## config.mk

```make
export PLATFORM = asap7
export DESIGN_NAME = bram_port_arbiter
export DESIGN_NICKNAME = d
export VERILOG_FILES = /design/src/rtl/bram_port_arbiter.sv
export SDC_FILE = /design/constraint.sdc
export NUM_CORES = 1
export LEC_CHECK = 0
export ABC_AREA = 1
export BUFFER_PORTS_ARGS = -buffer_cell BUFx2_ASAP7_75t_R
export CORE_MARGIN = 1.2
export CORE_UTILIZATION = 46
export CORNER = TC
export CTS_CLUSTER_DIAMETER = 10
export DETAILED_ROUTE_END_ITERATION = 6
export GPL_TIMING_DRIVEN = 0
export PLACE_DENSITY = 0.78
export SLEW_MARGIN = 20
export SYNTH_ARGS = -nofsm -noshare
export SYNTH_HDL_FRONTEND = slang
export SYNTH_SLANG_ARGS = --single-unit
```

## constraint.sdc

```tcl
# times in ps, capacitances in fF
create_clock -name CLK -period 230 [get_ports CLK]
set_clock_uncertainty 5 [all_clocks]
set_input_delay 57.5 -clock CLK [delete_from_list [all_inputs] [get_ports CLK]]
set_output_delay 57.5 -clock CLK [all_outputs]
set_load 10 [all_outputs]
```

## src/rtl/bram_port_arbiter.sv

```systemverilog
// Shares one port of a 16Kx1 dual-port block RAM between two same-clock requesters.
// Fixed priority to requester 0, with a starvation guard that eventually forces a requester 1 grant.
module bram_port_arbiter #(
    parameter int ADDR_WIDTH   = 14,
    parameter int DATA_WIDTH   = 1,
    parameter int STARVE_LIMIT = 4
) (
    input  logic                  CLK,
    input  logic                  RST,

    input  logic                  REQ0,
    input  logic                  WE0,
    input  logic [ADDR_WIDTH-1:0] ADDR0,
    input  logic [DATA_WIDTH-1:0] DI0,
    output logic                  ACK0,
    output logic [DATA_WIDTH-1:0] DO0,
    output logic                  DO_VLD0,

    input  logic                  REQ1,
    input  logic                  WE1,
    input  logic [ADDR_WIDTH-1:0] ADDR1,
    input  logic [DATA_WIDTH-1:0] DI1,
    output logic                  ACK1,
    output logic [DATA_WIDTH-1:0] DO1,
    output logic                  DO_VLD1,

    output logic                  RAM_EN,
    output logic                  RAM_WE,
    output logic                  RAM_SSR,
    output logic [ADDR_WIDTH-1:0] RAM_ADDR,
    output logic [DATA_WIDTH-1:0] RAM_DI,
    input  logic [DATA_WIDTH-1:0] RAM_DO
);

    localparam logic [3:0] STARVE_LIM = 4'(STARVE_LIMIT);
    localparam logic [3:0] STARVE_MAX = 4'hF;

    logic [3:0]            starve_cnt;
    logic                  force1;
    logic                  xfer;
    logic                  win1;
    logic                  cmd_we;
    logic [ADDR_WIDTH-1:0] cmd_addr;
    logic [DATA_WIDTH-1:0] cmd_di;

    logic                  s1_rd;
    logic                  s1_own;
    logic                  s2_rd;
    logic                  s2_own;

    // Grants are masked during reset so no requester sees an accept it cannot complete.
    always_comb begin
        force1 = !RST && REQ1 && (starve_cnt >= STARVE_LIM);
        ACK1   = !RST && REQ1 && (!REQ0 || force1);
        ACK0   = !RST && REQ0 && !force1;
        xfer   = ACK0 || ACK1;
        win1   = ACK1;
    end

    always_comb begin
        cmd_we   = WE0;
        cmd_addr = ADDR0;
        cmd_di   = DI0;
        if (win1) begin
            cmd_we   = WE1;
            cmd_addr = ADDR1;
            cmd_di   = DI1;
        end
    end

    always_ff @(posedge CLK or posedge RST) begin
        if (RST) begin
            starve_cnt <= '0;
        end else if (ACK1 || !REQ1) begin
            starve_cnt <= '0;
        end else if (starve_cnt != STARVE_MAX) begin
            starve_cnt <= starve_cnt + 4'd1;
        end
    end

    // Address and data hold on idle cycles so the RAM port does not toggle needlessly.
    always_ff @(posedge CLK or posedge RST) begin
        if (RST) begin
            RAM_EN   <= 1'b0;
            RAM_WE   <= 1'b0;
            RAM_ADDR <= '0;
            RAM_DI   <= '0;
        end else if (xfer) begin
            RAM_EN   <= 1'b1;
            RAM_WE   <= cmd_we;
            RAM_ADDR <= cmd_addr;
            RAM_DI   <= cmd_di;
        end else begin
            RAM_EN   <= 1'b0;
            RAM_WE   <= 1'b0;
        end
    end

    assign RAM_SSR = 1'b0;

    // Stage 1 tracks the command sitting on the RAM pins, stage 2 the one the RAM is reading.
    always_ff @(posedge CLK or posedge RST) begin
        if (RST) begin
            s1_rd  <= 1'b0;
            s1_own <= 1'b0;
            s2_rd  <= 1'b0;
            s2_own <= 1'b0;
        end else begin
            s1_rd  <= xfer && !cmd_we;
            s1_own <= win1;
            s2_rd  <= s1_rd;
            s2_own <= s1_own;
        end
    end

    always_ff @(posedge CLK or posedge RST) begin
        if (RST) begin
            DO0     <= '0;
            DO1     <= '0;
            DO_VLD0 <= 1'b0;
            DO_VLD1 <= 1'b0;
        end else begin
            DO_VLD0 <= s2_rd && !s2_own;
            DO_VLD1 <= s2_rd && s2_own;
            if (s2_rd && !s2_own) begin
                DO0 <= RAM_DO;
            end
            if (s2_rd && s2_own) begin
                DO1 <= RAM_DO;
            end
        end
    end

    ack_exclusive: assert property (@(posedge CLK) disable iff (RST) !(ACK0 && ACK1));
    vld_exclusive: assert property (@(posedge CLK) disable iff (RST) !(DO_VLD0 && DO_VLD1));

endmodule

```

==> impl_metrics.ini, run 1 <==
[critical_path]
crit_chain = NAND2x2 > INVx2 > AOI21x1 > BUFx6f > BUFx12f
required_ps = 168
worst-r2r-setup-slack_ps = 3
cpPeakStageDelay_ps = 72
arrival_ps = 213
endpoint_kind = output port
r2r_cells = 7
critical_path.top_delay_family = flip-flops
slowest_stage = DFFASRHQNx1
path_depth = 5
path_max_fanout = 2
start_kind = flip-flop
crit_path_end = ACK1
rr_endpoint = RAM_ADDR[2]
setup.worst_path.start = starve_cnt[3]
crit_type = flip-flop to output port
crit_buf_inv = 3
reg2reg_from = starve_cnt[3]

[place]
place_congestion = 0.504
hpwl_um = 327
portBuffers = 59
post-place-ws_ps = -103

[timing]
holdWs_ps = 13.8
slew_violations = 0
worst_pin_slew_ps = 77.5
hold_violations = 0
maxSlewHeadroom = 0.758
rsz0062_at_grt = true
setup_ws_ps = -45.9
setup_violations = 2
finalCritPeriodShare = 1.20
post-route-min-period_ps = 276
fmax_mhz = 3620

[floorplanning]
initial_core_util = 0.481
fp.dieArea_um2 = 88.6
fp.dieH_um = 9.41
coreArea_um2 = 47.0
num_rows = 25
ioPinCount = 61
fp.dieW_um = 9.41

[finish]
multi_input_area_um2 = 9.24
antenna_cells = 0
drive_gt1_frac = 0.371
finalNetCount = 300
fillers = 276
seq_area_um2 = 11.0
area_delta_synth_final_pct = 41.7

[synth]
yosys.area.top_type_share = 0.486
synthDistinctLibCells = 20
yosys.area.top_type = DFFASRHQNx1
syn_area_um2 = 22.6
yosysWarnings = 1
syn_area_per_cell_um2 = 0.141
syn_inst = 160
ys_seq_area_frac = 0.486
netlist_top_cells_area = DFFASRHQNx1, OAI21x1, AOI21x1
synth-seq-cells = 29

[clocking]
cts_tree = built
cts_root_buf = BUFx2
worstSkewPairLatency_ps = 50
cts_made_buffers = 5
cts_buffer_depth = 2
clk_pin_slew_ps = 28
cts_num_sinks = 29
h-tree-depth = 2

[route]
final_antenna_net_count = 0
route.detailed.drc = 0
wl_um = 427
wire_per_inst_um = 1.36
drt-pass1-iter-count = 3
viasPerCell = 5.18
detail_route.iter0.violations = 26
vias = 1628

[grt]
gr-usage-m3 = 0.113
grt_max_degree = 32
grtUsageTotal = 0.0638
grt_use_m2 = 0.125
grt_remaining_overflow = 0
busiest_layer = M2
globalRoutem4Util = 0.0458
first_global_vias = 1633
grt_pass1_wl_um = 706

[run_status]
outcome = finished with violations
violations = setup timing

[power_and_ir_drop]
power.density_mw_per_mm2 = 13100
vdd_ir_drop_max_uv = 2970
leakage_nw = 22.8

[flow_run]
max_cap_violations = 0

[min_path]
min_path_type = input port to asynchronous set/reset pin
## power breakdown
group / internal [mW] / leakage, nW / switching, mW
Sequential: 0.132 / 4.84 / 0.00726
Clock: 0.0624 / 1.02 / 0.0498
Combinational: 0.0586 / 17.0 / 0.109
## layout make-up
| class | count | area share |
|---|---|---|
| sequential | 29 | 0.343 |
| multi-input combinational | 90 | 0.288 |
| timing repair buffer | 68 | 0.184 |
| inverter | 33 | 0.0478 |
| tap | 50 | 0.0455 |
| tie | 30 | 0.0409 |
| clock buffer | 8 | 0.0264 |
| buffer | 6 | 0.0241 |
## synth_stat cells
master	count
OA211x2	1
AOI21x1	16
TIELOx1	1
NAND2x2	2
BUFx2	3
INVx2	2
OR2x2	1
XOR2x2	1
INVx1	30
OAI21x1	21
BUFx6f	2
INVx4	1
DFFASRHQNx1	29
TIEHIx1	1
AND2x2	6
NAND2x1	20
XNOR2x2	1
NOR2x1	18
AO21x1	3
BUFx12f	1
## logic make-up after synthesis
group	after synthesis	synth area share
buffers and inverters	39	0.101
DFF	29	0.486
other	2	0.00387
and+or+nand+nor	47	0.187
AOI/OAI and AO/OA	41	0.208
xor gates and xnor gates	2	0.0142
## flip-flops by register name (all words and copies together) (netlist names)
register / flops
s2_own: 1
RAM_DI: 1
s1_own: 1
RAM_EN: 1
RAM_ADDR: 14
s2_rd: 1
starve_cnt: 4
DO_VLD0: 1
RAM_WE: 1
DO_VLD1: 1
DO1: 1
s1_rd: 1
DO0: 1
## cells in the final DEF, fill, tap and decap left out
| master | netlist | routed |
|---|---|---|
| TIELOx1 | 1 | 1 |
| BUFx2 | 3 | 49 |
| NAND2x2 | 2 | 2 |
| BUFx6f | 2 | 6 |
| INVx4 | 1 | 1 |
| BUFx3 | 0 | 19 |
| INVx1 | 30 | 29 |
| BUFx10 | 0 | 2 |
| OA211x2 | 1 | 1 |
| OAI21x1 | 21 | 21 |
| DFFASRHQNx1 | 29 | 29 |
| AND2x2 | 6 | 6 |
| XOR2x2 | 1 | 1 |
| OR2x2 | 1 | 1 |
| AOI21x1 | 16 | 16 |
| XNOR2x2 | 1 | 1 |
| BUFx12f | 1 | 2 |
| INVx2 | 2 | 3 |
| TIEHIx1 | 1 | 29 |
| AO21x1 | 3 | 3 |
| NAND2x1 | 20 | 20 |
| NOR2x1 | 18 | 18 |
| BUFx4f | 0 | 4 |
## how the worst min path moves through the flow
stage	endpoint	slack, ps	cells past startpoint
after floorplan	s2_own	42	1
after global placement	s2_own	42	1
after detailed placement	s2_own	43	1
after CTS	DO_VLD0	17	2
after global routing	DO0	16	2
final	DO_VLD0	14	2
## repair_timing
| item | in CTS | in global routing |
|---|---|---|
| hold buffers | 0 | 0 |
| resized for setup | 18 | 14 |
| pin swaps | 3 | 0 |
| setup buffers | 7 | 2 |
| cloned | 0 | 0 |
| endpoints found under the setup margin | 28 | 25 |
## metrics by stage
step / utilization / TNS, ps / cells / total power [mW] / area [um2]
finish: 0.682 / -88.0 / 314 / 0.419 / 32.0
global route: 0.682 / -163 / 314 / 0.433 / 32.0
CTS: 0.671 / -90.7 / 312 / 0.413 / 31.6
detailed placement: 0.630 / -860 / 297 / 0.294 / 29.6
global placement: 0.630 / -857 / 297 / 0.294 / 29.6
floorplan: - / -127 / 188 / 0.258 / 23.9
## per-layer routing
metal  vias up  wire (um)  share of wire
M1         656          -              -
M2         844        153           0.36
M3          96        186           0.44
M4          32         57           0.13
M5           0         29          0.068
M6           0          0              0
M7           -          0              0
(Power assumes the default switching activity.)
==> run 2, diff against run 1 <==
--- a/config.mk
+++ b/config.mk
@@ -5,10 +5,9 @@
 export SDC_FILE = /design/constraint.sdc
 export NUM_CORES = 1
 export LEC_CHECK = 0
-export ABC_AREA = 1
 export BUFFER_PORTS_ARGS = -buffer_cell BUFx2_ASAP7_75t_R
 export CORE_MARGIN = 1.2
-export CORE_UTILIZATION = 46
+export CORE_UTILIZATION = 45
 export CORNER = TC
 export CTS_CLUSTER_DIAMETER = 10
 export DETAILED_ROUTE_END_ITERATION = 6
==> run 2 against run 1 <==
Against the previous run:
- the flow still finishes with violations (setup timing)
- critical endpoint unchanged
- core utilization grew 7.9 points
- largest cell class unchanged
- fmax shrank 10%
- count of clock-buffer cells in the layout shrank 2
- flip-flop and latch count is the same
==> impl_metrics.ini, run 2 <==
[run_status]
outcome = finished with violations
violations = setup timing

[finish]
final_cell_mix = BUFx2, INVx1, BUFx3
area_delta_synth_final_pct = 60.0
final_common_cell = BUFx2
finalNetCount = 303
reg_top3 = RAM_ADDR x14, starve_cnt x4
largest_reg_flops = 14
antenna_cells = 0
drive_gt1_frac = 0.476
top_register = RAM_ADDR
fin_util = 0.760

[synth]
yosys.area.top_type_share = 0.529
syn_area_um2 = 20.8
yosys.area.top_type = DFFASRHQNx1
synth.top_cells.by_count = INVx1, DFFASRHQNx1, NOR2x1
yosysMostFrequentCell = INVx1
syn_inst = 142
synth-seq-cells = 29
netlist_top_cells_area = DFFASRHQNx1, OA22x2, NOR2x1
ys.flop_type = DFFASRHQNx1
ys_seq_area_frac = 0.529
synthDistinctLibCells = 23
async_flop_share = 1.00
yosysWarnings = 1
syn_area_per_cell_um2 = 0.146

[route]
wl_um = 468
vias = 1663
wire_per_inst_um = 1.49
viasPerCell = 5.28
detail_route.iter0.violations = 10
route.detailed.drc = 0
final_antenna_net_count = 0
drt-pass1-iter-count = 2

[power_and_ir_drop]
leakage_nw = 26.9
finalPower_uw = 454
power.density_mw_per_mm2 = 13700
vdd_ir_drop_max_uv = 2460

[critical_path]
crit_chain = BUFx6f > AND3x1 > OR3x2 > INVx5 > BUFx12f > BUFx12f
critical_path.top_delay_family = buffers and inverters
crit_buf_inv = 4
cpPeakStageDelay_ps = 66
arrival_ps = 245
required_ps = 168
path_max_fanout = 3
crit_type = flip-flop to output port
start_kind = flip-flop
slowest_stage = DFFASRHQNx1
endpoint_kind = output port
cp_common_cell = BUFx12f
path_depth = 6
r2r_cells = 9

[floorplanning]
num_rows = 24
fp.dieArea_um2 = 84.6
fp.dieW_um = 9.20
fp.dieH_um = 9.20
coreArea_um2 = 43.7
ioPinCount = 61
initial_core_util = 0.475

[clocking]
h-tree-depth = 2
clk_pin_slew_ps = 30
cts_tree = built
cts_made_buffers = 5
cts_num_sinks = 29
cts_buffer_depth = 2
worstSkewPairLatency_ps = 51
cts_root_buf = BUFx2

[timing]
slew_violations = 0
maxSlewHeadroom = 0.765
hold_violations = 0
fmax_mhz = 3260
post-route-min-period_ps = 307
setup_violations = 22
rsz0062_at_grt = true
finalCritPeriodShare = 1.34
worst_pin_slew_ps = 75.1
setup_ws_ps = -77.1

[place]
place_congestion = 0.511
portBuffers = 59
hpwl_um = 325

[grt]
grtUsageTotal = 0.0681
first_global_vias = 1595
grt_remaining_overflow = 0
grt_pass1_wl_um = 731
grt_max_degree = 30

[min_path]
min_path_type = input port to asynchronous set/reset pin

[flow_run]
max_cap_violations = 0
==> run 2: per-stage QoR <==
stage	TNS [ps]	cells	instance area [um2]	setup slack, ps	hold WS (ps)
6_report	-815	315	33.3	-77.1	14.6
5_1_grt	-992	315	33.3	-87.5	11.7
4_1_cts	-625	295	30.3	-79.8	16.9
3_5_place_dp	-689	277	27.9	-65.3	41.9
3_3_place_gp	-701	277	27.9	-65.9	42.0
2_1_floorplan	-273	170	22.2	-17.1	41.6
==> run 2: per-layer routing <==
metal	share of wire	routed length [um]	global-route usage	vias to the layer above
M7	0	0	0	-
M6	0	0	0	0
M5	0.085	40	0.0476	0
M4	0.079	37	0.0293	43
M3	0.49	229	0.132	89
M2	0.34	160	0.127	861
M1	-	-	-	670
==> run 2: cell type report <==
type | count | area (um2)
Buffer | 8 | 1.08
Tap cell | 48 | 1.40
Sequential cell | 29 | 11.0
Tie cell | 30 | 1.31
Clock inverter | 2 | 0.146
Timing Repair Buffer | 90 | 8.92
Clock buffer | 6 | 0.569
Fill cell | 227 | 10.5
Multi-Input combinational cell | 69 | 7.33
Inverter | 33 | 1.50
==> run 2: power by group <==
| group | switching, mW | internal (mW) |
|---|---|---|
| sequential | 0.0113 | 0.139 |
| combinational | 0.114 | 0.0920 |
| clock | 0.0546 | 0.0437 |
==> run 2: path summary, 6_finish.rpt <==
check | start | to | slack (ps)
setup / recovery | starve_cnt[2] | ACK1 | -77
hold / removal | RST | starve_cnt[3] | 15
setup reg to reg | starve_cnt[2] | RAM_ADDR[3] | -42
hold reg to reg | s1_own | s2_own | 37
max in group asynchronous | RST | RAM_ADDR[7] | 113
min in group CLK | WE0 | RAM_WE | 18
==> run 2: repair_timing <==
item                       4_1_cts  5_1_grt
gates resized for setup         32       39
cloned                           2        1
setup endpoints to repair       35       43
setup buffers                    8       18
pin swaps                        2        0
hold buffers                     0        0
hold endpoints to repair         0        0
==> run 2: logic make-up after synthesis <==
logic type	Yosys count	synth area share
and+or+nand+nor	31	0.133
DFF	29	0.529
AOI/OAI and AO/OA	38	0.219
other	2	0.00421
buffers and inverters	42	0.115
==> run 3, diff against run 2 <==
--- a/config.mk
+++ b/config.mk
@@ -13,6 +13,7 @@
 export DETAILED_ROUTE_END_ITERATION = 6
 export GPL_TIMING_DRIVEN = 0
 export PLACE_DENSITY = 0.78
+export RECOVER_POWER = 25
 export SLEW_MARGIN = 20
 export SYNTH_ARGS = -nofsm -noshare
 export SYNTH_HDL_FRONTEND = slang
==> run 3 against run 2 <==
Against the previous run:
- the flow still finishes with violations (setup timing)
- combinational power about the same
- sequential power hardly changed
- via count grew 0.24%
- core utilization shrank 0.17 points
- final area fell by 0.22%
- non-clock buffer count is the same
- critical path type unchanged
- first-iteration DRC count unchanged
- critical endpoint unchanged
- clock power barely moved
- largest power group unchanged
==> impl_metrics.ini, run 3 (synthesis gave the netlist of run 2 again) <==
[power_and_ir_drop]
combPwrFrac = 0.453
p_sw_frac = 0.396
finalPower_uw = 454
vdd_ir_drop_max_uv = 2460
clockPowerShare = 0.216
power.density_mw_per_mm2 = 13700
p_switching_uw = 180
p_int_uw = 274
p_seq_frac = 0.330
leakage_nw = 26.8

[clocking]
worstSkewPairLatency_ps = 51
cts_buffer_depth = 2
clk_pin_slew_ps = 30
cts_root_buf = BUFx2
cts_tree = built
h-tree-depth = 2
cts_num_sinks = 29
cts_made_buffers = 5
ctsHoldBuffers = 0

[route]
wire_per_inst_um = 1.49
wl_um = 468
vias = 1667
final_antenna_net_count = 0
viasPerCell = 5.29
drt-pass1-iter-count = 2
detail_route.iter0.violations = 10
route.detailed.drc = 0

[critical_path]
crit_type = flip-flop to output port
path_max_fanout = 3
required_ps = 168
cpPeakStageDelay_ps = 66
endpoint_kind = output port
cp_common_cell = BUFx12f
reg2reg_from = starve_cnt[2]
slowest_stage = DFFASRHQNx1
rr_endpoint = RAM_ADDR[3]
worst-r2r-setup-slack_ps = -42
crit_buf_inv = 4
crit_chain = BUFx6f > AND3x1 > OR3x2 > INVx5 > BUFx12f > BUFx12f
arrival_ps = 245
critical_path.top_delay_family = buffers and inverters
r2r_cells = 9
start_kind = flip-flop

[finish]
largest_reg_flops = 14
final_cell_mix = BUFx2, INVx1, BUFx3
final_common_cell = BUFx2
area_delta_synth_final_pct = 59.6
finalNetCount = 303
fin_util = 0.759
drive_gt1_frac = 0.476
top_register = RAM_ADDR
antenna_cells = 0
reg_top3 = RAM_ADDR x14, starve_cnt x4
final_area_um2 = 33.2

[timing]
setup_ws_ps = -77.1
post-route-min-period_ps = 307
setup_violations = 22
slew_violations = 0
fmax_mhz = 3260
holdWs_ps = 12.9
hold_violations = 0
finalCritPeriodShare = 1.34
worst_pin_slew_ps = 68.7
rsz0062_at_grt = true
maxSlewHeadroom = 0.785

[place]
hpwl_um = 325
place_congestion = 0.511
place_area_um2 = 27.9
portBuffers = 59

[grt]
grt_remaining_overflow = 0
grtUsageTotal = 0.0681
first_global_vias = 1595
grt_pass1_wl_um = 731
grt_max_degree = 30

[floorplanning]
num_rows = 24
fp.dieW_um = 9.20
coreArea_um2 = 43.7
fp.dieH_um = 9.20
initial_core_util = 0.475
ioPinCount = 61
fp.dieArea_um2 = 84.6

[flow_run]
max_cap_violations = 0

[min_path]
min_path_type = input port to asynchronous set/reset pin

[run_status]
violations = setup timing
outcome = finished with violations
-- run 3: power by group through the flow --
stage	clock network (mW)	registers, mW	logic (mW)
after floorplan	0	0.154	0.124
after global placement	0	0.155	0.160
final	0.0982	0.150	0.206
after detailed placement	0	0.155	0.161
after global routing	0.105	0.151	0.213
after CTS	0.0994	0.151	0.173
-- run 3: metal layers --
layer	part of all wire	wire length, um	up-vias	track usage
M6	0	0	0	0
M4	0.079	37	43	0.0293
M2	0.34	160	865	0.127
M5	0.085	40	0	0.0476
M3	0.49	229	89	0.132
M1	-	-	670	-
M7	0	0	-	0
-- run 3: repair_timing --
action,in CTS,in global routing
pin swaps,2,0
setup buffers,8,18
endpoints found under the hold margin,0,0
gates cloned,2,1
gates resized for setup,32,39
setup endpoints to repair,35,43
-- run 3: worst max-delay path by stage --
stage / endpoint / slack [ps] / from / cells past startpoint
detailed placement: ACK0 / -65 / starve_cnt[3] / 4
floorplan: ACK1 / -17 / starve_cnt[3] / 5
CTS: ACK1 / -80 / starve_cnt[2] / 7
global route: ACK1 / -88 / starve_cnt[2] / 6
global placement: ACK0 / -66 / starve_cnt[3] / 4
finish: ACK1 / -77 / starve_cnt[2] / 6
-- run 3: layout make-up --
cell class,instances,area (um2)
multi-input cells,69,7.33
plain buffers,8,1.08
flip-flops and latches,29,11.0
tie cells,30,1.31
fillers,227,10.6
well taps,48,1.40
inverters,33,1.50
clock inverters,2,0.146
repair buffers,90,8.85
clock buffers,6,0.569
-- run 3: per-stage QoR --
stage	instances	worst slack, ps	setup TNS, ps
after floorplan	170	-17.1	-273
after global placement	277	-65.9	-701
after detailed placement	277	-65.3	-689
after CTS	295	-79.8	-625
after global routing	315	-87.5	-992
final	315	-77.1	-817
